<file path="src/rtl/rot_cordic_pkg.sv">
// Shared constants for the CORDIC rotator lanes: default data width and the
// shift/sign table of the gain-compensation multiplier K = 0.607421875.
package rot_cordic_pkg;

    // Default lane data width (two's complement).
    localparam int WIDTH_DEF = 18;

    // K = 2^-1 + 2^-3 - 2^-6 - 2^-9, expressed as four shifted terms.
    localparam int GAIN_TERMS = 4;
    localparam int GAIN_SHIFT [0:GAIN_TERMS-1] = '{1, 3, 6, 9};

    // Bit i set means term i is subtracted rather than added.
    localparam logic [GAIN_TERMS-1:0] GAIN_NEG = 4'b1100;

endpackage

</file>
<file path="src/rtl/rot_cordic_gain_scale.sv">
// Combinational multiply by the CORDIC gain constant K = 0.607421875 using
// arithmetic (flooring) right shifts. Terms are summed at WIDTH bits; since
// K < 1 the magnitude of the output never exceeds the input, so no
// saturation is needed here.
module rot_cordic_gain_scale
    import rot_cordic_pkg::*;
#(
    parameter int WIDTH = WIDTH_DEF
) (
    input  logic [WIDTH-1:0] data_in,
    output logic [WIDTH-1:0] data_out
);

    logic signed [WIDTH-1:0] data_s;
    logic signed [WIDTH-1:0] term_s;
    logic signed [WIDTH-1:0] acc_s;

    assign data_s = $signed(data_in);

    // Accumulate the signed shifted terms of K.
    always_comb begin
        acc_s  = '0;
        term_s = '0;
        for (int i = 0; i < GAIN_TERMS; i++) begin
            term_s = data_s >>> GAIN_SHIFT[i];
            if (GAIN_NEG[i]) begin
                acc_s = acc_s - term_s;
            end else begin
                acc_s = acc_s + term_s;
            end
        end
    end

    assign data_out = acc_s;

endmodule

</file>
<file path="src/rtl/rot_cordic_lane.sv">
// One coordinate lane of the iterative CORDIC rotator: clock-enabled state
// register (init load or feedback), add/sub against an external operand, and
// a gain-compensation scaler on the add/sub result.
// Optional build macro ROT_CORDIC_SAT_EN: the add/sub result saturates to the
// signed range instead of wrapping; the saturated value feeds both the state
// register and the scaler.
module rot_cordic_lane
    import rot_cordic_pkg::*;
#(
    parameter int WIDTH = WIDTH_DEF
) (
    input  logic             clk,
    input  logic             rst_n,
    input  logic             ce,
    input  logic             sel,
    input  logic             add,
    input  logic [WIDTH-1:0] init_in,
    input  logic [WIDTH-1:0] operand_in,
    output logic [WIDTH-1:0] state_out,
    output logic             sign_out,
    output logic [WIDTH-1:0] result_out,
    output logic [WIDTH-1:0] scaled_out
);

    logic [WIDTH-1:0] state_r;
    logic [WIDTH-1:0] sum_s;
    logic [WIDTH-1:0] result_s;
    logic [WIDTH-1:0] next_state_s;

    // Modular add or subtract of the operand against the current state.
    always_comb begin
        sum_s = '0;
        if (add) begin
            sum_s = state_r + operand_in;
        end else begin
            sum_s = state_r - operand_in;
        end
    end

`ifdef ROT_CORDIC_SAT_EN
    logic ovf_pos_s;
    logic ovf_neg_s;

    // Clamp the result to the signed range when the add/sub overflowed.
    always_comb begin
        ovf_pos_s = 1'b0;
        ovf_neg_s = 1'b0;
        result_s  = sum_s;
        if (add) begin
            ovf_pos_s = !state_r[WIDTH-1] && !operand_in[WIDTH-1] &&  sum_s[WIDTH-1];
            ovf_neg_s =  state_r[WIDTH-1] &&  operand_in[WIDTH-1] && !sum_s[WIDTH-1];
        end else begin
            ovf_pos_s = !state_r[WIDTH-1] &&  operand_in[WIDTH-1] &&  sum_s[WIDTH-1];
            ovf_neg_s =  state_r[WIDTH-1] && !operand_in[WIDTH-1] && !sum_s[WIDTH-1];
        end
        if (ovf_pos_s) begin
            result_s = {1'b0, {(WIDTH-1){1'b1}}};
        end else if (ovf_neg_s) begin
            result_s = {1'b1, {(WIDTH-1){1'b0}}};
        end else begin
            result_s = sum_s;
        end
    end
`else
    // Wrap modulo 2^WIDTH: the raw sum is the result.
    always_comb begin
        result_s = sum_s;
    end
`endif

    // Select the value the state register loads on an enabled edge.
    always_comb begin
        next_state_s = state_r;
        if (sel) begin
            next_state_s = result_s;
        end else begin
            next_state_s = init_in;
        end
    end

    // State register: async clear, loads only when ce is high.
    always_ff @(posedge clk or negedge rst_n) begin
        if (!rst_n) begin
            state_r <= '0;
        end else if (ce) begin
            state_r <= next_state_s;
        end else begin
            state_r <= state_r;
        end
    end

    rot_cordic_gain_scale #(
        .WIDTH (WIDTH)
    ) u_gain_scale (
        .data_in  (result_s),
        .data_out (scaled_out)
    );

    assign state_out  = state_r;
    assign sign_out   = state_r[WIDTH-1];
    assign result_out = result_s;

endmodule

</file>
<file path="config.mk">
export PLATFORM = asap7
export DESIGN_NAME = rot_cordic_lane
export DESIGN_NICKNAME = d
export VERILOG_FILES = /design/src/rtl/rot_cordic_pkg.sv /design/src/rtl/rot_cordic_gain_scale.sv /design/src/rtl/rot_cordic_lane.sv
export SDC_FILE = /design/constraint.sdc
export NUM_CORES = 1
export LEC_CHECK = 0
export CAP_MARGIN = 25
export CORE_UTILIZATION = 50
export CORNER = WC
export CTS_CLUSTER_DIAMETER = 20
export CTS_CLUSTER_SIZE = 10
export DETAILED_ROUTE_END_ITERATION = 8
export DONT_BUFFER_PORTS = 1
export PLACE_DENSITY = 0.7
export SYNTH_ARGS = -nofsm -noshare
export SYNTH_HDL_FRONTEND = slang
export SYNTH_SLANG_ARGS = --single-unit
export TNS_END_PERCENT = 10
</file>
<file path="constraint.sdc">
# times in ps, capacitances in fF
create_clock -name clk -period 2180 [get_ports clk]
set_clock_uncertainty 5 [all_clocks]
set_input_delay 436 -clock clk [delete_from_list [all_inputs] [get_ports clk]]
set_output_delay 436 -clock clk [all_outputs]
set_load 5 [all_outputs]
</file>
<file path="asap7_excerpts/config.mk">
# Excerpt of asap7/config.mk
# A value set with ?= is a default, which the design's own settings replace.
export DONT_USE_CELLS          = *x1p*_ASAP7* *xp*_ASAP7*
export DONT_USE_CELLS          += SDF* ICG*
export IO_PLACER_H             ?= M4
export IO_PLACER_V             ?= M5
export PLACE_DENSITY ?= 0.60
export MIN_ROUTING_LAYER       ?= M2
export MIN_CLK_ROUTING_LAYER   ?= M4
export MAX_ROUTING_LAYER       ?= M7
</file>
<file path="asap7_excerpts/tech.lef">
# Excerpt of asap7/lef/asap7_tech_1x_201209.lef
LAYER M2
  TYPE ROUTING ;
  DIRECTION HORIZONTAL ;
  WIDTH 0.018 ;
  PITCH 0.045 0.036 ;
END M2
LAYER M3
  TYPE ROUTING ;
  DIRECTION VERTICAL ;
  PITCH 0.036 ;
  WIDTH 0.018 ;
END M3
LAYER M4
  TYPE ROUTING ;
  DIRECTION HORIZONTAL ;
  PITCH 0.048 ;
  WIDTH 0.024 ;
END M4
LAYER M5
  TYPE ROUTING ;
  DIRECTION VERTICAL ;
  PITCH 0.048 ;
  WIDTH 0.024 ;
END M5
LAYER M6
  TYPE ROUTING ;
  DIRECTION HORIZONTAL ;
  PITCH 0.064 ;
  WIDTH 0.032 ;
END M6
LAYER M7
  TYPE ROUTING ;
  DIRECTION VERTICAL ;
  PITCH 0.064 ;
  WIDTH 0.032 ;
  TYPE ROUTING ;
  DIRECTION VERTICAL ;
END M7
# Excerpt of asap7/lef/asap7sc7p5t_28_R_1x_220121a.lef
SITE asap7sc7p5t
  CLASS CORE ;
  SIZE 0.054 BY 0.270 ;
END asap7sc7p5t
</file>
<file path="asap7_excerpts/setRC.tcl">
# Excerpt of asap7/setRC.tcl
# Resistance in kohm and capacitance in fF, per um of wire. Final timing uses extracted values instead.
set_layer_rc -layer M2 -resistance 4.62311E-02 -capacitance 1.84542E-01
set_layer_rc -layer M3 -resistance 3.63251E-02 -capacitance 1.53955E-01
set_layer_rc -layer M4 -resistance 2.03083E-02 -capacitance 1.89434E-01
set_layer_rc -layer M5 -resistance 1.93005E-02 -capacitance 1.71593E-01
set_layer_rc -layer M6 -resistance 1.18619E-02 -capacitance 1.76146E-01
set_layer_rc -layer M7 -resistance 1.25311E-02 -capacitance 1.47030E-01
set_wire_rc -signal -resistance 3.23151E-02 -capacitance 1.73323E-01
set_wire_rc -clock -resistance 5.13971E-02 -capacitance 1.44549E-01
</file>
<file path="asap7_excerpts/cells.lib">
/* Excerpt of the cell library that the flow read, with its values unchanged. Cells: for some kinds
   of gate, the type with the most total area after synthesis of the first run. Some cells of the
   worst setup path after layout of the first run are included. Delay tables are given for some arcs
   of that path. Where several tables fit an arc's edges, the slowest sets its delay; tables that
   set no delay on this path are left out. Further tables are examples, with their first few index
   points only. All files have the units and conditions of the first. Other cells, attributes and
   tables are omitted. */
/* asap7/lib/NLDM/asap7sc7p5t_AO_RVT_SS_nldm_211120.lib.gz */
library (asap7sc7p5t_AO_RVT_SS_nldm_211120) {
  delay_model : table_lookup;
  capacitive_load_unit (1,ff);
  leakage_power_unit : "1pW";
  time_unit : "1ps";
  voltage_unit : "1V";
  input_threshold_pct_fall : 50;
  input_threshold_pct_rise : 50;
  nom_temperature : 100;
  nom_voltage : 0.63;
  output_threshold_pct_fall : 50;
  output_threshold_pct_rise : 50;
  slew_lower_threshold_pct_fall : 10;
  slew_lower_threshold_pct_rise : 10;
  slew_upper_threshold_pct_fall : 90;
  slew_upper_threshold_pct_rise : 90;
  operating_conditions (PVT_0P63V_100C) {
    process : 1;
    temperature : 100;
    voltage : 0.63;
  }
  lu_table_template (delay_template_7x7_x1) {
    variable_1 : input_net_transition;
    variable_2 : total_output_net_capacitance;
  }
  cell (AO222x2_ASAP7_75t_R) {
    area : 0.17496;
    pin (Y) {
      direction : output;
      function : "(A1 * A2) + (B1 * B2) + (C1 * C2)";
      max_capacitance : 92.16;
      timing () {
        related_pin : "C1";
        timing_sense : positive_unate;
        timing_type : combinational;
        when : "(A1 * !A2 * B1 * !B2 * C2)";
        cell_fall (delay_template_7x7_x1) {
          index_1 ("5, 10, 20, 40, 80, 160, 320");
          index_2 ("1.44, 2.88, 5.76, 11.52, 23.04, 46.08, 92.16");
          values ( \
            "61.1304, 68.003, 78.7108, 95.9621, 126.179, 182.997, 294.96", \
            "62.1351, 69.0067, 79.6929, 97.0138, 127.207, 184.03, 295.944", \
            "64.2615, 71.1275, 81.8288, 99.1096, 129.29, 186.126, 298.096", \
            "69.2315, 76.0949, 86.7875, 104.117, 134.33, 191.165, 303.148", \
            "80.7517, 87.5712, 98.1947, 115.602, 145.786, 202.627, 314.609", \
            "98.931, 106.062, 117.091, 134.815, 165.196, 222.016, 334.048", \
            "124.117, 131.748, 143.464, 161.587, 192.447, 249.982, 360.966" \
          );
        }
      }
    }
    pin (A1) {
      direction : input;
      capacitance : 0.505873;
    }
    pin (A2) {
      direction : input;
      capacitance : 0.476042;
    }
    pin (B1) {
      direction : input;
      capacitance : 0.502801;
    }
    pin (B2) {
      direction : input;
      capacitance : 0.460242;
    }
    pin (C1) {
      direction : input;
      capacitance : 0.547447;
    }
    pin (C2) {
      direction : input;
      capacitance : 0.504078;
    }
  }
}
/* asap7/lib/NLDM/asap7sc7p5t_INVBUF_RVT_SS_nldm_220122.lib.gz */
library (asap7sc7p5t_INVBUF_RVT_SS_nldm_211120) {
  lu_table_template (delay_template_7x7_x1) {
    variable_1 : input_net_transition;
    variable_2 : total_output_net_capacitance;
  }
  cell (BUFx6f_ASAP7_75t_R) {
    area : 0.1458;
    pin (Y) {
      direction : output;
      function : "A";
      max_capacitance : 184.32;
      timing () {
        related_pin : "A";
        timing_sense : positive_unate;
        timing_type : combinational;
        cell_fall (delay_template_7x7_x1) {
          index_1 ("5, 10, 20, 40, 80, 160, 320");
          index_2 ("2.88, 5.76, 11.52, 23.04, 46.08, 92.16, 184.32");
          values ( \
            "23.4347, 26.8166, 32.4494, 42.4492, 61.4884, 99.0754, 174.014", \
            "25.3251, 28.6431, 34.2268, 44.2316, 63.2571, 100.827, 175.808", \
            "28.8082, 32.1925, 37.8381, 47.8333, 66.8814, 104.484, 179.415", \
            "35.6888, 39.0962, 44.7122, 54.6717, 73.7153, 111.175, 186.126", \
            "45.8207, 49.4843, 55.4354, 65.6246, 84.6795, 122.125, 197.015", \
            "59.1864, 63.2342, 69.599, 80.1976, 99.4632, 136.81, 211.456", \
            "76.2117, 80.7925, 87.8708, 99.0524, 118.571, 156.154, 230.7" \
          );
        }
      }
    }
    pin (A) {
      direction : input;
      capacitance : 1.11924;
    }
  }
}
/* asap7/lib/NLDM/asap7sc7p5t_OA_RVT_SS_nldm_211120.lib.gz */
library (asap7sc7p5t_OA_RVT_SS_nldm_211120) {
  lu_table_template (delay_template_7x7_x1) {
    variable_1 : input_net_transition;
    variable_2 : total_output_net_capacitance;
  }
  cell (OA21x2_ASAP7_75t_R) {
    area : 0.10206;
    pin (Y) {
      direction : output;
      function : "(A1 * B) + (A2 * B)";
      max_capacitance : 92.16;
      timing () {
        related_pin : "A2";
        timing_sense : positive_unate;
        timing_type : combinational;
        cell_fall (delay_template_7x7_x1) {
          index_1 ("5, 10, 20, 40, 80, 160, 320");
          index_2 ("1.44, 2.88, 5.76, 11.52, 23.04, 46.08, 92.16");
          values ( \
            "36.3542, 41.6425, 50.3107, 65.4492, 93.8916, 149.887, 261.491", \
            "37.5115, 42.8057, 51.4947, 66.6282, 95.089, 151.069, 262.691", \
            "40.2472, 45.5464, 54.2292, 69.3836, 97.8438, 153.856, 265.462", \
            "46.4492, 51.7218, 60.1648, 75.3019, 103.77, 159.76, 271.35", \
            "56.8295, 62.3002, 71.2346, 86.4536, 114.849, 170.728, 282.341", \
            "70.5312, 76.339, 85.5369, 101.148, 129.934, 185.633, 297.183", \
            "88.6394, 95.0506, 104.884, 120.912, 149.792, 206.081, 318.103" \
          );
        }
      }
    }
    pin (A1) {
      direction : input;
      capacitance : 0.513005;
    }
    pin (A2) {
      direction : input;
      capacitance : 0.542924;
    }
    pin (B) {
      direction : input;
      capacitance : 0.531608;
    }
  }
}
/* asap7/lib/NLDM/asap7sc7p5t_SEQ_RVT_SS_nldm_220123.lib */
library (asap7sc7p5t_SEQ_RVT_SS_nldm_220123) {
  power_lut_template (passive_power_template_7x1) {
    variable_1 : input_transition_time;
  }
  cell (DFFASRHQNx1_ASAP7_75t_R) {
    area : 0.37908;
    leakage_power () {
      value : 4004.39;
    }
    pin (QN) {
      direction : output;
      function : "IQN";
      max_capacitance : 46.08;
    }
    pin (CLK) {
      direction : input;
      capacitance : 0.433982;
      internal_power () {
        when : "(!D * !RESETN * !SETN * !QN)";
        rise_power (passive_power_template_7x1) {
          index_1 ("5, 10");
          values ( \
            "0.212268, 0.210696" \
          );
        }
      }
    }
    pin (D) {
      direction : input;
      capacitance : 0.527811;
    }
    pin (RESETN) {
      direction : input;
      capacitance : 0.704025;
    }
    pin (SETN) {
      direction : input;
      capacitance : 1.02641;
    }
    ff (IQN,IQNN) {
      clear : "!SETN";
      clocked_on : "CLK";
      next_state : "!D";
      preset : "!RESETN";
    }
  }
}
/* asap7/lib/NLDM/asap7sc7p5t_SIMPLE_RVT_SS_nldm_211120.lib.gz */
library (asap7sc7p5t_SIMPLE_RVT_SS_nldm_211120) {
  power_lut_template (power_template_7x7_x1) {
    variable_1 : input_transition_time;
    variable_2 : total_output_net_capacitance;
  }
  cell (FAx1_ASAP7_75t_R) {
    area : 0.20412;
    leakage_power () {
      value : 2874.07;
    }
    pin (CON) {
      direction : output;
      function : "(!A * !B) + (!A * !CI) + (!B * !CI)";
      max_capacitance : 46.08;
    }
    pin (SN) {
      direction : output;
      function : "(A * B * !CI) + (A * !B * CI) + (!A * B * CI) + (!A * !B * !CI)";
      max_capacitance : 46.08;
    }
    pin (A) {
      direction : input;
      capacitance : 1.68142;
    }
    pin (B) {
      direction : input;
      capacitance : 1.83977;
    }
    pin (CI) {
      direction : input;
      capacitance : 1.3961;
    }
  }
  cell (XNOR2x2_ASAP7_75t_R) {
    area : 0.16038;
    leakage_power () {
      value : 3279.96;
    }
    pin (Y) {
      direction : output;
      function : "(A * B) + (!A * !B)";
      max_capacitance : 92.16;
      internal_power () {
        related_pin : "B";
        when : "!A";
        rise_power (power_template_7x7_x1) {
          index_1 ("5, 10, 20");
          index_2 ("1.44, 2.88, 5.76");
          values ( \
            "0.379542, 0.384957, 0.390199", \
            "0.376069, 0.38137, 0.386632", \
            "0.372643, 0.377975, 0.383263" \
          );
        }
      }
    }
    pin (A) {
      direction : input;
      capacitance : 0.902191;
    }
    pin (B) {
      direction : input;
      capacitance : 0.858791;
    }
  }
}
</file>
# Word level (Yosys, flattened, before mapping)
# Cells that the tools add are included.
# classes
n_addsub,5
n_mux,2
# ops
cell,n
18-bit two-way mux,2
17-bit by 15-bit adder with 18-bit output,1
18-bit adder,1
18-bit by 12-bit subtractor with 18-bit output,1
18-bit subtractor,1
18-bit by 9-bit subtractor with 18-bit output,1
# totals
inputBits,41
out_inout_bits,55
word_cells,8
ff_bits,18

# Logic depth before layout (Yosys ltp)
# Gate-level depths: netlist of the first run.
# depth
depth_word,5
ltp_mapped,28

# Cells and area by module
# From an unflattened synthesis of the first run, not the netlist that was laid out.
# unflattened
hier_cells,532
hier_area_um2,64.429
# modules_own_cells
module,seq_area_each_um2,cells_each,n_inst,area_each_um2
rot_cordic_lane,6.823,348,1,42.646
rot_cordic_gain_scale,0.000,184,1,21.783

# Worst setup path before layout of the first run
# Ideal clock, no wire load.
# synth_timing
kind,input -> output
start,input operand_in[2]
end,output scaled_out[15]
t_required_ps,1739.0
n_path_buf,2
slack_ps,-130.5
arrival_ps,1869.5
cell_stages,28
path_cell_list,BUFx4f OR4x2 BUFx6f AND2x2 XNOR2x1 OA21x2 OA211x2 OR4x1 OA21x2 XNOR2x2 INVx1 FAx1 INVx1 FAx1 AND2x2 FAx1 FAx1 MAJx2 AO21x1 OA211x2 AO211x2 OA211x2 AO221x1 NAND2x1 MAJx2 AND3x1 AO21x1 XNOR2x1
# synth_via
elab_chain_len,5
elab_cells_between_ends,6
# synth_rtl
element,line,text
from (decl),rot_cordic_lane.sv:18,"input logic [WIDTH-1:0] operand_in,"
18-bit subtractor or 18-bit adder (tied branches),"rot_cordic_lane.sv:36, rot_cordic_lane.sv:34",
18-bit two-way mux *,rot_cordic_lane.sv:33,if (add) begin
net result_out[9],rot_cordic_lane.sv:21,"output logic [WIDTH-1:0] result_out,"
17-bit by 15-bit adder with 18-bit output,rot_cordic_gain_scale.sv:29,acc_s = acc_s + term_s;
18-bit by 12-bit subtractor with 18-bit output,rot_cordic_gain_scale.sv:27,acc_s = acc_s - term_s;
18-bit by 9-bit subtractor with 18-bit output *,rot_cordic_gain_scale.sv:27,
to (decl),rot_cordic_lane.sv:22,output logic [WIDTH-1:0] scaled_out
# Mark *: on every way through the listed nets, which the timed path passes. The rest lies on a longest branch.

# Worst setup path after layout of the first run
# layout_timing
start,input operand_in[2]
end,output scaled_out[16]
# layout_via
elab_chain_len,5
elab_cells_between_ends,6
# layout_rtl
element,line
18-bit subtractor or 18-bit adder (tied branches),"rot_cordic_lane.sv:36, rot_cordic_lane.sv:34"
18-bit two-way mux *,rot_cordic_lane.sv:33
17-bit by 15-bit adder with 18-bit output,rot_cordic_gain_scale.sv:29
18-bit by 12-bit subtractor with 18-bit output,rot_cordic_gain_scale.sv:27
18-bit by 9-bit subtractor with 18-bit output *,rot_cordic_gain_scale.sv:27
# Mark *: on every way between the ends. The rest lies on a longest branch, timed or not.

# Cells and area after synthesis of the first run, for the excerpt's cell types
# synth_cell_usage
cell_type,n,area_um2
XNOR2x2,58,9.302
DFFASRHQNx1,18,6.823
FAx1,27,5.511
OA21x2,27,2.756
BUFx6f,2,0.292
AO222x2,1,0.175
other types (41),366,35.109
all cells,499,59.968

# Worst setup path after layout of the first run, arc by arc
# Loads are pin plus wire capacitance. Wire resistance can move a delay away from a plain table lookup.
# layout_launch
kind,input -> output
port_arrival_ps,436.0
# layout_path_arcs
cell_type,arc,edge_in_out,input_wire_delay_ps,input_slew_ps,load_cap_fF,cell_delay_ps
OR4x2,D to Y,fall to fall,0.6,1.8,3.94,81.2
BUFx6f,A to Y,fall to fall,0.3,42.4,4.64,38.2
OA21x2,A1 to Y,fall to fall,0.6,16.4,1.03,37.5
XNOR2x2,A to Y,fall to rise,0.1,15.6,3.19,52.3
XNOR2x2,A to Y,rise to fall,0.7,32.0,2.15,62.4
OR2x2,A to Y,fall to fall,0.1,23.6,1.25,39.6
OR5x1,E to Y,fall to fall,0.1,16.4,2.28,86.4
AND2x4,B to Y,fall to fall,0.3,43.8,2.43,39.7
OR5x1,B to Y,fall to fall,0.3,14.3,4.61,93.8
NAND2x2,A to Y,fall to rise,0.5,69.5,4.80,48.4
FAx1,CI to CON,rise to fall,0.4,65.2,2.00,51.3
FAx1,CON to SN,fall to rise,0.0,62.6,0.72,32.6
INVx1,A to Y,rise to fall,0.1,60.7,1.78,30.4
FAx1,A to CON,fall to rise,0.1,33.0,2.59,61.2
FAx1,CON to SN,rise to fall,0.0,103.5,0.64,34.0
BUFx3,A to Y,fall to fall,0.0,40.1,2.21,38.8
MAJx2,B to Y,fall to fall,0.1,15.6,0.58,43.2
OA31x2,B1 to Y,fall to fall,0.0,15.2,2.43,48.1
OA211x2,A2 to Y,fall to fall,0.2,25.8,1.75,55.4
AO211x2,B to Y,fall to fall,0.2,25.8,1.13,39.5
AO222x2,C1 to Y,fall to fall,0.1,15.0,0.42,58.3
OA211x2,B to Y,fall to fall,0.0,20.4,4.40,69.0
AO32x1,B1 to Y,fall to fall,0.4,40.6,0.66,52.2
OA21x2,A2 to Y,fall to fall,0.1,19.4,0.98,38.4
AO31x2,B to Y,fall to fall,0.1,15.4,5.23,43.0
# layout_path_end
arrival_ps,1717.0
t_required_ps,1739.0
slack_ps,22.0

==> flow_summary.yaml, run 1 <==
outcome:
  outcome: "finished clean"
global_route:
  grt_pass1_vias: 4378
  grt_max_degree: 23
  grtUsageTotal_pct: 9.68
  grt-ovfl-total: 0
  grt_pass1_wl_um: 2140
cts:
  h-tree-depth: 1
  ctsHoldBuffers: 0
  cts_max_path_buffers: 2
  cts_tree: "built"
  clkSlewWorstSetupHoldPaths_ps: 34
  ctsRootBufferMaster: "BUFx4"
  cts.sinks: 18
  cts_buffers: 3
  clk_latency_ps: 75
critical_path:
  cp_slowest_cell: "FAx1"
  critical_path_class: "input pin to primary output"
  worst_r2r_path_depth: 13
  r2r_end: "state_out[16]"
  crit_path_end: "scaled_out[16]"
  cp_max_fo: 7
  cp.arrival_ps: 1717
  r2r_slack_ps: 1316
  crit_buf_inv: 3
  cp_slowest_stage_delay_ps: 95
  endpoint_kind: "primary output"
  worstSetupPathDepth: 23
  worstPathRequired_ps: 1739
  cp-startpoint: "operand_in[2]"
  path_cells: "OR4x2 > BUFx6f > OA21x2 > XNOR2x2 > XNOR2x2 > OR2x2 > OR5x1 > AND2x4 > OR5x1 > NAND2x2 > FAx1 > INVx1 > FAx1 > BUFx3 > MAJx2 > OA31x2 > OA211x2 > AO211x2 > AO222x2 > OA211x2 > AO32x1 > OA21x2 > AO31x2"
  regToRegStartpoint: "state_out[0]"
  cp_top_family: "compound AO/OA/AOI/OAI gates"
  cp-start-kind: "input pin"
yosys:
  syn_inst: 499
  netlist.top_cell.by_area: "XNOR2x2"
  async_flop_share_pct: 100
  yosys-top-cells-area: "XNOR2x2 16%, DFFASRHQNx1 11%, FAx1 9.2%"
  ys_ff_latch: 18
  synth.top_cell.area_share_pct: 15.5
  syn_area_um2: 60.0
  yosysUniqueCellTypes: 47
  synthFlopType: "DFFASRHQNx1"
  ys_warn_count: 1
  ys_seq_area_share_pct: 11.4
  synth.avg_cell_area_um2: 0.120
hold_path:
  worstHoldPathType: "flop to flop"
  hold_depth: 1
die:
  fp.dieW_um: 13.0
  die_h_um: 13.0
  start_util_pct: 50.9
  core_um2: 118
  die_area_um2: 168
  rows: 40
  ios: 96
timing:
  fmax_ghz: 0.463
  setup_viol: 0
  timing.setup.tns_ps: 0
  hold_ws_ps: 96.1
  drv_slew: 0
  fin_crit_sh_pct: 99.0
  hold_viol: 0
  rsz0062_at_grt: "true"
  period_needed_ps: 2158
  slew_headroom_pct: 24.7
  tightest_slew_ps: 241
cells_and_area:
  nets: 640
  syn_to_final_growth_pct: 12.4
  n_fill_cell: 658
  layout_common_cells: "62 x INVx1, 62 x BUFx2, 58 x XNOR2x2"
  largest_reg_flops: 18
  drive_gt1_share_pct: 52.2
  n_antenna_cell: 0
placed_design:
  dp_hpwl_um: 1160
  portBuffers: 0
  gp_congestion: 0.584
detailed_routing:
  first_pass_iters: 4
  vias_per_cell: 7.31
  detail-route-antenna-nets: 0
  wire_per_inst_um: 2.12
  drcViolationCount: 0
  drt_iter0_drc: 73
  vias: 4759
  drt-total-wl_um: 1380
flow_run:
  max_cap_viol_count: 0
## worst reg2reg max path, stage by stage (launching register included)
cell	delay, ps
DFFASRHQNx1	117
INVx1	76
AND2x2	52
FAx1	38
AND2x2	49
AO21x1	37
OA222x2	51
OR5x1	84
AND2x4	40
OR5x1	94
NAND2x2	49
BUFx2	67
OA211x2	52
AO21x2	26
## layout make-up
type / count / area (um2) / share of cell area, %
Sequential cell: 18 / 6.82 / 10.1
Clock buffer: 4 / 0.481 / 0.714
Multi-Input combinational cell: 394 / 48.8 / 72.3
Timing Repair Buffer: 67 / 5.02 / 7.44
Tie cell: 18 / 0.787 / 1.17
Inverter: 70 / 3.24 / 4.80
Tap cell: 80 / 2.33 / 3.46
## routing by layer
metal / GRT usage (%) / vias to the layer above / part of all wire [%] / wire length, um
M3: 20.8 / 313 / 50 / 696
M2: 20.7 / 2606 / 33 / 450
M1: - / 1782 / - / -
M5: 1.73 / 0 / 3.9 / 54
M7: 0 / - / 0 / 0
M6: 0 / 0 / 0 / 0
M4: 3.69 / 58 / 13 / 178
## through the flow
step / util [%] / instances / area (um2) / setup slack (ps)
2_1_floorplan: - / 516 / 61.0 / -57.1
3_5_place_dp: 54.7 / 615 / 64.5 / -30.2
6_report: 57.2 / 651 / 67.4 / 22.0
3_3_place_gp: 54.7 / 615 / 64.5 / -19.7
5_1_grt: 57.2 / 651 / 67.4 / -12.0
4_1_cts: 55.5 / 624 / 65.4 / -19.7
## logic make-up (layout without fill, tap and decap cells)
| family | Yosys count | in the layout | share of synthesized area (%) |
|---|---|---|---|
| xor gates and xnor gates | 72 | 72 | 19.3 |
| AOI/OAI and AO/OA | 128 | 128 | 25.6 |
| adders and majority gates | 44 | 44 | 12.9 |
| buffers and inverters | 86 | 141 | 7.44 |
| other | 1 | 18 | 0.0729 |
| DFF | 18 | 18 | 11.4 |
| and+or+nand+nor | 150 | 150 | 23.3 |
## repair_timing
| item | CTS | global route |
|---|---|---|
| cloned | 0 | 0 |
| resized for setup | 0 | 2 |
| pin swaps | 4 | 33 |
| endpoints found under the setup margin | 2 | 2 |
| setup buffers | 5 | 27 |
## how the worst min path moves through the flow
stage                             start  slack [ps]            end
after floorplan           state_out[14]          90  state_out[14]
after global placement    state_out[14]          97  state_out[14]
after detailed placement  state_out[14]          96  state_out[14]
after CTS                 state_out[14]          97  state_out[14]
after global routing      state_out[14]          99  state_out[14]
final                     state_out[14]          96  state_out[14]
## cells in the mapped netlist, types with 2 or more instances
master	instances
INVx1	68
XNOR2x2	58
OR2x2	37
AO21x1	30
FAx1	27
OA21x2	27
AND2x2	24
OA211x2	24
DFFASRHQNx1	18
NAND2x1	18
MAJx2	17
OR4x1	15
AND3x1	14
OR3x1	14
BUFx2	13
NOR2x1	12
XOR2x2	11
OR5x1	8
AOI21x1	7
OAI21x1	6
OA22x2	5
AO221x1	4
OA31x2	4
AO211x2	3
AO22x1	3
XNOR2x1	3
AND4x1	2
AO21x2	2
AO32x1	2
AOI211x1	2
AOI221x1	2
BUFx6f	2
NAND3x1	2
OAI22x1	2
Power of run 1 is left out: the tool's default activity adds up to more than one toggle a clock period on the data nets, which glitch-free logic cannot reach.
==> run 2: changes to the inputs <==
Settings changed: CTS_BUF_LIST set to BUFx4_ASAP7_75t_R, SLEW_MARGIN set to 5, SYNTH_HIERARCHICAL set to 1, SYNTH_MINIMUM_KEEP_SIZE set to 0.
==> run 2 against run 1 <==
Routed wire length grew 1.2%. Die area grew 6.3%. Setup slack gained 42 ps.
==> flow_summary.yaml, run 2 <==
outcome:
  outcome: "finished clean"
yosys:
  synth-adder-area-share_pct: 12.9
  synthFlopType: "DFFASRHQNx1"
  synth_comb_area_leader: "simple AND/OR/NAND/NOR gates"
  synthSimpleGateAreaFrac_pct: 25.4
  ys_seq_area_share_pct: 10.6
  yosysUniqueCellTypes: 39
  synth_common_cells: "73 x INVx1, 50 x XNOR2x2, 33 x OA21x2, 32 x OR2x2, 30 x NAND2x1"
  async_flop_share_pct: 100
  ys_warn_count: 33
  ys_ff_latch: 18
  synth-compound-area-share_pct: 22.7
  yosysMostFrequentCell: "INVx1"
  synth.top_cell.area_share_pct: 12.4
  syn_inst: 532
  yosys-top-cells-area: "XNOR2x2 12%, DFFASRHQNx1 11%, FAx1 8.9%"
  synth.avg_cell_area_um2: 0.121
  syn_area_um2: 64.4
  synthXorXnorAreaFrac_pct: 20.8
  netlist.top_cell.by_area: "XNOR2x2"
critical_path:
  cp_max_fo: 12
  worst_r2r_path_depth: 15
  cp.arrival_ps: 1675
  endpoint_kind: "primary output"
  critical_path_class: "input pin to primary output"
  cp-start-kind: "input pin"
  worstPathRequired_ps: 1739
global_route:
  grt_pass1_vias: 4380
  grtUsageTotal_pct: 9.18
  grt-ovfl-total: 0
  grt_pass1_wl_um: 2170
  grt_max_degree: 24
cells_and_area:
  layout_common_cells: "73 x INVx1, 50 x XNOR2x2, 33 x OA21x2"
  layout_commonest_cell: "INVx1"
  n_fill_cell: 681
  drive_gt1_share_pct: 44.3
  fin_util_pct: 54.2
  n_antenna_cell: 0
  nets: 623
  stdcell_area_um2: 67.7
  largest_reg_flops: 18
  syn_to_final_growth_pct: 5.14
detailed_routing:
  drcViolationCount: 0
  route.m4.wl_um: 199
  detail-route-antenna-nets: 0
  first_pass_iters: 4
  vias: 4755
  wl_m2_um: 479
  dr_wl_m3_um: 681
  drt-total-wl_um: 1400
  wire_per_inst_um: 2.20
  drt_iter0_drc: 66
  vias_per_cell: 7.49
cts:
  clkSlewWorstSetupHoldPaths_ps: 34
  cts.sinks: 18
  clk_latency_ps: 75
  h-tree-depth: 1
  cts_max_path_buffers: 2
  cts_tree: "built"
  post_cts_resized: 0
  ctsRootBufferMaster: "BUFx4"
  cts_buffers: 3
timing:
  fin_crit_sh_pct: 97.0
  setup_viol: 0
  hold_viol: 0
  slew_headroom_pct: 36.6
  fmax_ghz: 0.473
  period_needed_ps: 2116
  tightest_slew_ps: 203
  rsz0062_at_grt: "false"
  drv_slew: 0
placed_design:
  gp_congestion: 0.604
  portBuffers: 0
  dp_hpwl_um: 1190
  postPlaceCellArea_um2: 66.4
die:
  fp.dieW_um: 13.4
  core_um2: 125
  rows: 41
  ios: 96
  start_util_pct: 51.6
  die_h_um: 13.4
  die_area_um2: 178
hold_path:
  worstHoldPathType: "flop to flop"
  hold_depth: 2
flow_run:
  max_cap_viol_count: 0
==> run 2: per-stage QoR <==
step                instances  hold slack, ps  worst slack [ps]  TNS (ps)
floorplan                 549             118              12.2         0
global placement          619             130              6.59         0
detailed placement        619             130             -14.0     -27.9
CTS                       625             130              7.13         0
global route              635             136              6.57         0
finish                    635             131              64.4         0
==> run 2: logic make-up (layout without fill, tap and decap cells) <==
kind of cell / after synthesis / count (layout)
AO/OA/AOI/OAI: 119 / 119
XOR/XNOR: 83 / 83
adder cells (fa/ha/maj): 48 / 48
buffers and inverters: 92 / 96
flip-flops: 18 / 18
other: 1 / 18
AND/OR/NAND/NOR: 171 / 171
==> run 2: worst paths after layout <==
check / start / end / slack (ps)
worst max-delay path: add / scaled_out[16] / 64
worst min-delay path: state_out[7] / state_out[7] / 131
worst max register to register: state_out[0] / state_out[15] / 1303
worst min register to register: state_out[7] / state_out[7] / 131
max in group asynchronous: rst_n / state_out[12] / 1834
min in group asynchronous: rst_n / state_out[14] / 318
==> run 2: cell type report <==
class,count,area (um2),share of cell area (%)
clock inverter,1,0.0583,0.0861
tie,18,0.787,1.16
tap,82,2.39,3.53
clock buffer,3,0.306,0.452
multi-input combinational,421,52.7,77.8
timing repair buffer,19,1.46,2.15
sequential,18,6.82,10.1
inverter,73,3.19,4.71
==> run 2: what timing repair did <==
action                     in CTS  in global routing
pin swaps                       1                  3
setup endpoints to repair       2                  5
setup buffers                   2                 10
hold buffers                    0                  0
==> run 2: routing by layer <==
metal,vias to the layer above,global-route usage [%]
M3,324,19.3
M7,-,0
M5,2,0.951
M6,2,0
M1,1762,-
M4,49,4.54
M2,2616,19.8
==> run 2: worst max-delay path, cell delays in order <==
cell and delay [ps]:
INVx1 11, NAND2x1 18, XNOR2x2 59, FAx1 58
INVx1 36, FAx1 71, AND2x2 53, AO21x1 28
OA33x2 43, OA31x2 47, AND3x1 42, OA21x2 44
OAI21x1 28, AOI21x1 29, XNOR2x2 96, INVx1 46
FAx1 66, INVx1 28, FAx1 87, BUFx3 46
OA21x2 39, OR4x1 73, NAND3x1 31, AO211x2 41
AO32x1 41, XNOR2x2 71
Power of run 2 is left out for the same reason.
==> run 3: changes to the inputs <==
Settings changed: PLACE_DENSITY 0.7 to 0.68.
Clock period 2180 ps to 2320 ps, I/O delays scaled along.
==> run 3 against run 2 <==
Setup slack better by 7.1 ps. Die area unchanged. Cell area down 1.7%. Global-route usage up 0.35 points. Cell count down 2.4%. Clock-buffer cell count unchanged. Hold slack worse by 1.4 ps. Critical path depth down 2. Utilization down 0.93 points.
==> flow_summary.yaml, run 3 (same netlist as run 2, synthesis figures left out) <==
cts:
  cts.sinks: 18
  cts_max_path_buffers: 2
  ctsHoldBuffers: 0
  clkSlewWorstSetupHoldPaths_ps: 34
  cts_tree: "built"
  cts_buffers: 3
  ctsRootBufferMaster: "BUFx4"
  clk_latency_ps: 77
  post_cts_resized: 0
  h-tree-depth: 1
  postCtsSetupRepairBufs: 0
detailed_routing:
  vias_per_cell: 7.55
  wire_per_inst_um: 2.25
  detail-route-antenna-nets: 0
  drcViolationCount: 0
  vias: 4679
  first_pass_iters: 4
  drt_iter0_drc: 95
  drt-total-wl_um: 1390
timing:
  timing.setup.tns_ps: 0
  drv_slew: 0
  hold_viol: 0
  setup_viol: 0
  slew_headroom_pct: 26.7
  period_needed_ps: 2248
  rsz0062_at_grt: "false"
  fmax_ghz: 0.445
  tightest_slew_ps: 234
  fin_crit_sh_pct: 96.9
  hold_ws_ps: 129
critical_path:
  cp-start-kind: "input pin"
  worstPathRequired_ps: 1851
  endpoint_kind: "primary output"
  critical_path_class: "input pin to primary output"
  cp.arrival_ps: 1779
  cp_max_fo: 12
cells_and_area:
  fin_util_pct: 53.3
  nets: 608
  fin_cells: 620
  n_fill_cell: 667
  layout_common_cells: "73 x INVx1, 50 x XNOR2x2, 33 x OA21x2"
  syn_to_final_growth_pct: 3.33
  layout_commonest_cell: "INVx1"
  regArea_um2: 6.82
  n_antenna_cell: 0
  multi_input_area_um2: 52.7
  largest_reg_flops: 18
  drive_gt1_share_pct: 42.8
hold_path:
  worstHoldPathType: "flop to flop"
global_route:
  grt_pass1_vias: 4495
  grt_use_m2_pct: 20.7
  grt-ovfl-total: 0
  grtUsageTotal_pct: 9.53
  grt.busiest_layer: "M2"
  grt_pass1_wl_um: 2230
  use_m4_pct: 5.24
  grtUsagem3_pct: 19.4
  grt_max_degree: 24
placed_design:
  gp_congestion: 0.581
  place_inst: 616
  portBuffers: 0
  dp_hpwl_um: 1190
die:
  start_util_pct: 51.6
  core_um2: 125
  rows: 41
  ios: 96
  die_area_um2: 178
  die_h_um: 13.4
  fp.dieW_um: 13.4
outcome:
  outcome: "finished clean"
flow_run:
  max_cap_viol_count: 0
## run 3: changes by cell type in the layout (fill, tap and decap cells not counted), sizes merged
cell  change
BUF      -15
## run 3: worst paths after layout
| kind | start | end | slack, ps | depth (start not counted) |
|---|---|---|---|---|
| min | state_out[7] | state_out[7] | 129 | 2 |
| max in group asynchronous | rst_n | state_out[14] | 1949 | 0 |
| min reg2reg | state_out[7] | state_out[7] | 129 | 2 |
| max | add | scaled_out[15] | 72 | 24 |
| min in group asynchronous | rst_n | state_out[15] | 344 | 0 |
| max reg2reg | state_out[0] | state_out[15] | 1426 | 15 |
## run 3: stage by stage
| step | setup slack (ps) | area [um2] |
|---|---|---|
| 2_1_floorplan | 96.2 | 65.2 |
| 3_3_place_gp | 94.3 | 66.2 |
| 3_5_place_dp | 65.1 | 66.2 |
| 4_1_cts | 60.5 | 66.6 |
| 5_1_grt | 6.30 | 66.6 |
| 6_report | 71.5 | 66.6 |
## run 3: critical path, stage by stage
cell and delay, ps:
INVx1 12, NAND2x1 19, XNOR2x2 58, FAx1 58, INVx1 36, FAx1 72
AND2x2 53, AO21x1 27, OA33x2 42, OA31x2 46, AND3x1 42, OA21x2 43
XNOR2x1 62, INVx1 78, FAx1 78, INVx1 33, FAx1 162, FAx1 91
INVx1 39, OA211x2 59, OA31x2 44, OA222x2 56, OA21x2 40, XNOR2x2 58
## run 3: layout make-up
class                           instances  area share [%]
Multi-Input combinational cell        421            79.2
Clock buffer                            3           0.460
Sequential cell                        18            10.2
Clock inverter                          1          0.0876
Tap cell                               82            3.59
Inverter                               73            4.80
Timing Repair Buffer                    4           0.438
Tie cell                               18            1.18
## run 3: layer usage
layer,up-vias,wire length (um)
M1,1733,-
M2,2596,489
M3,304,672
M4,46,195
M5,0,36
M6,0,0
M7,-,0
Power of run 3 is left out for the same reason.
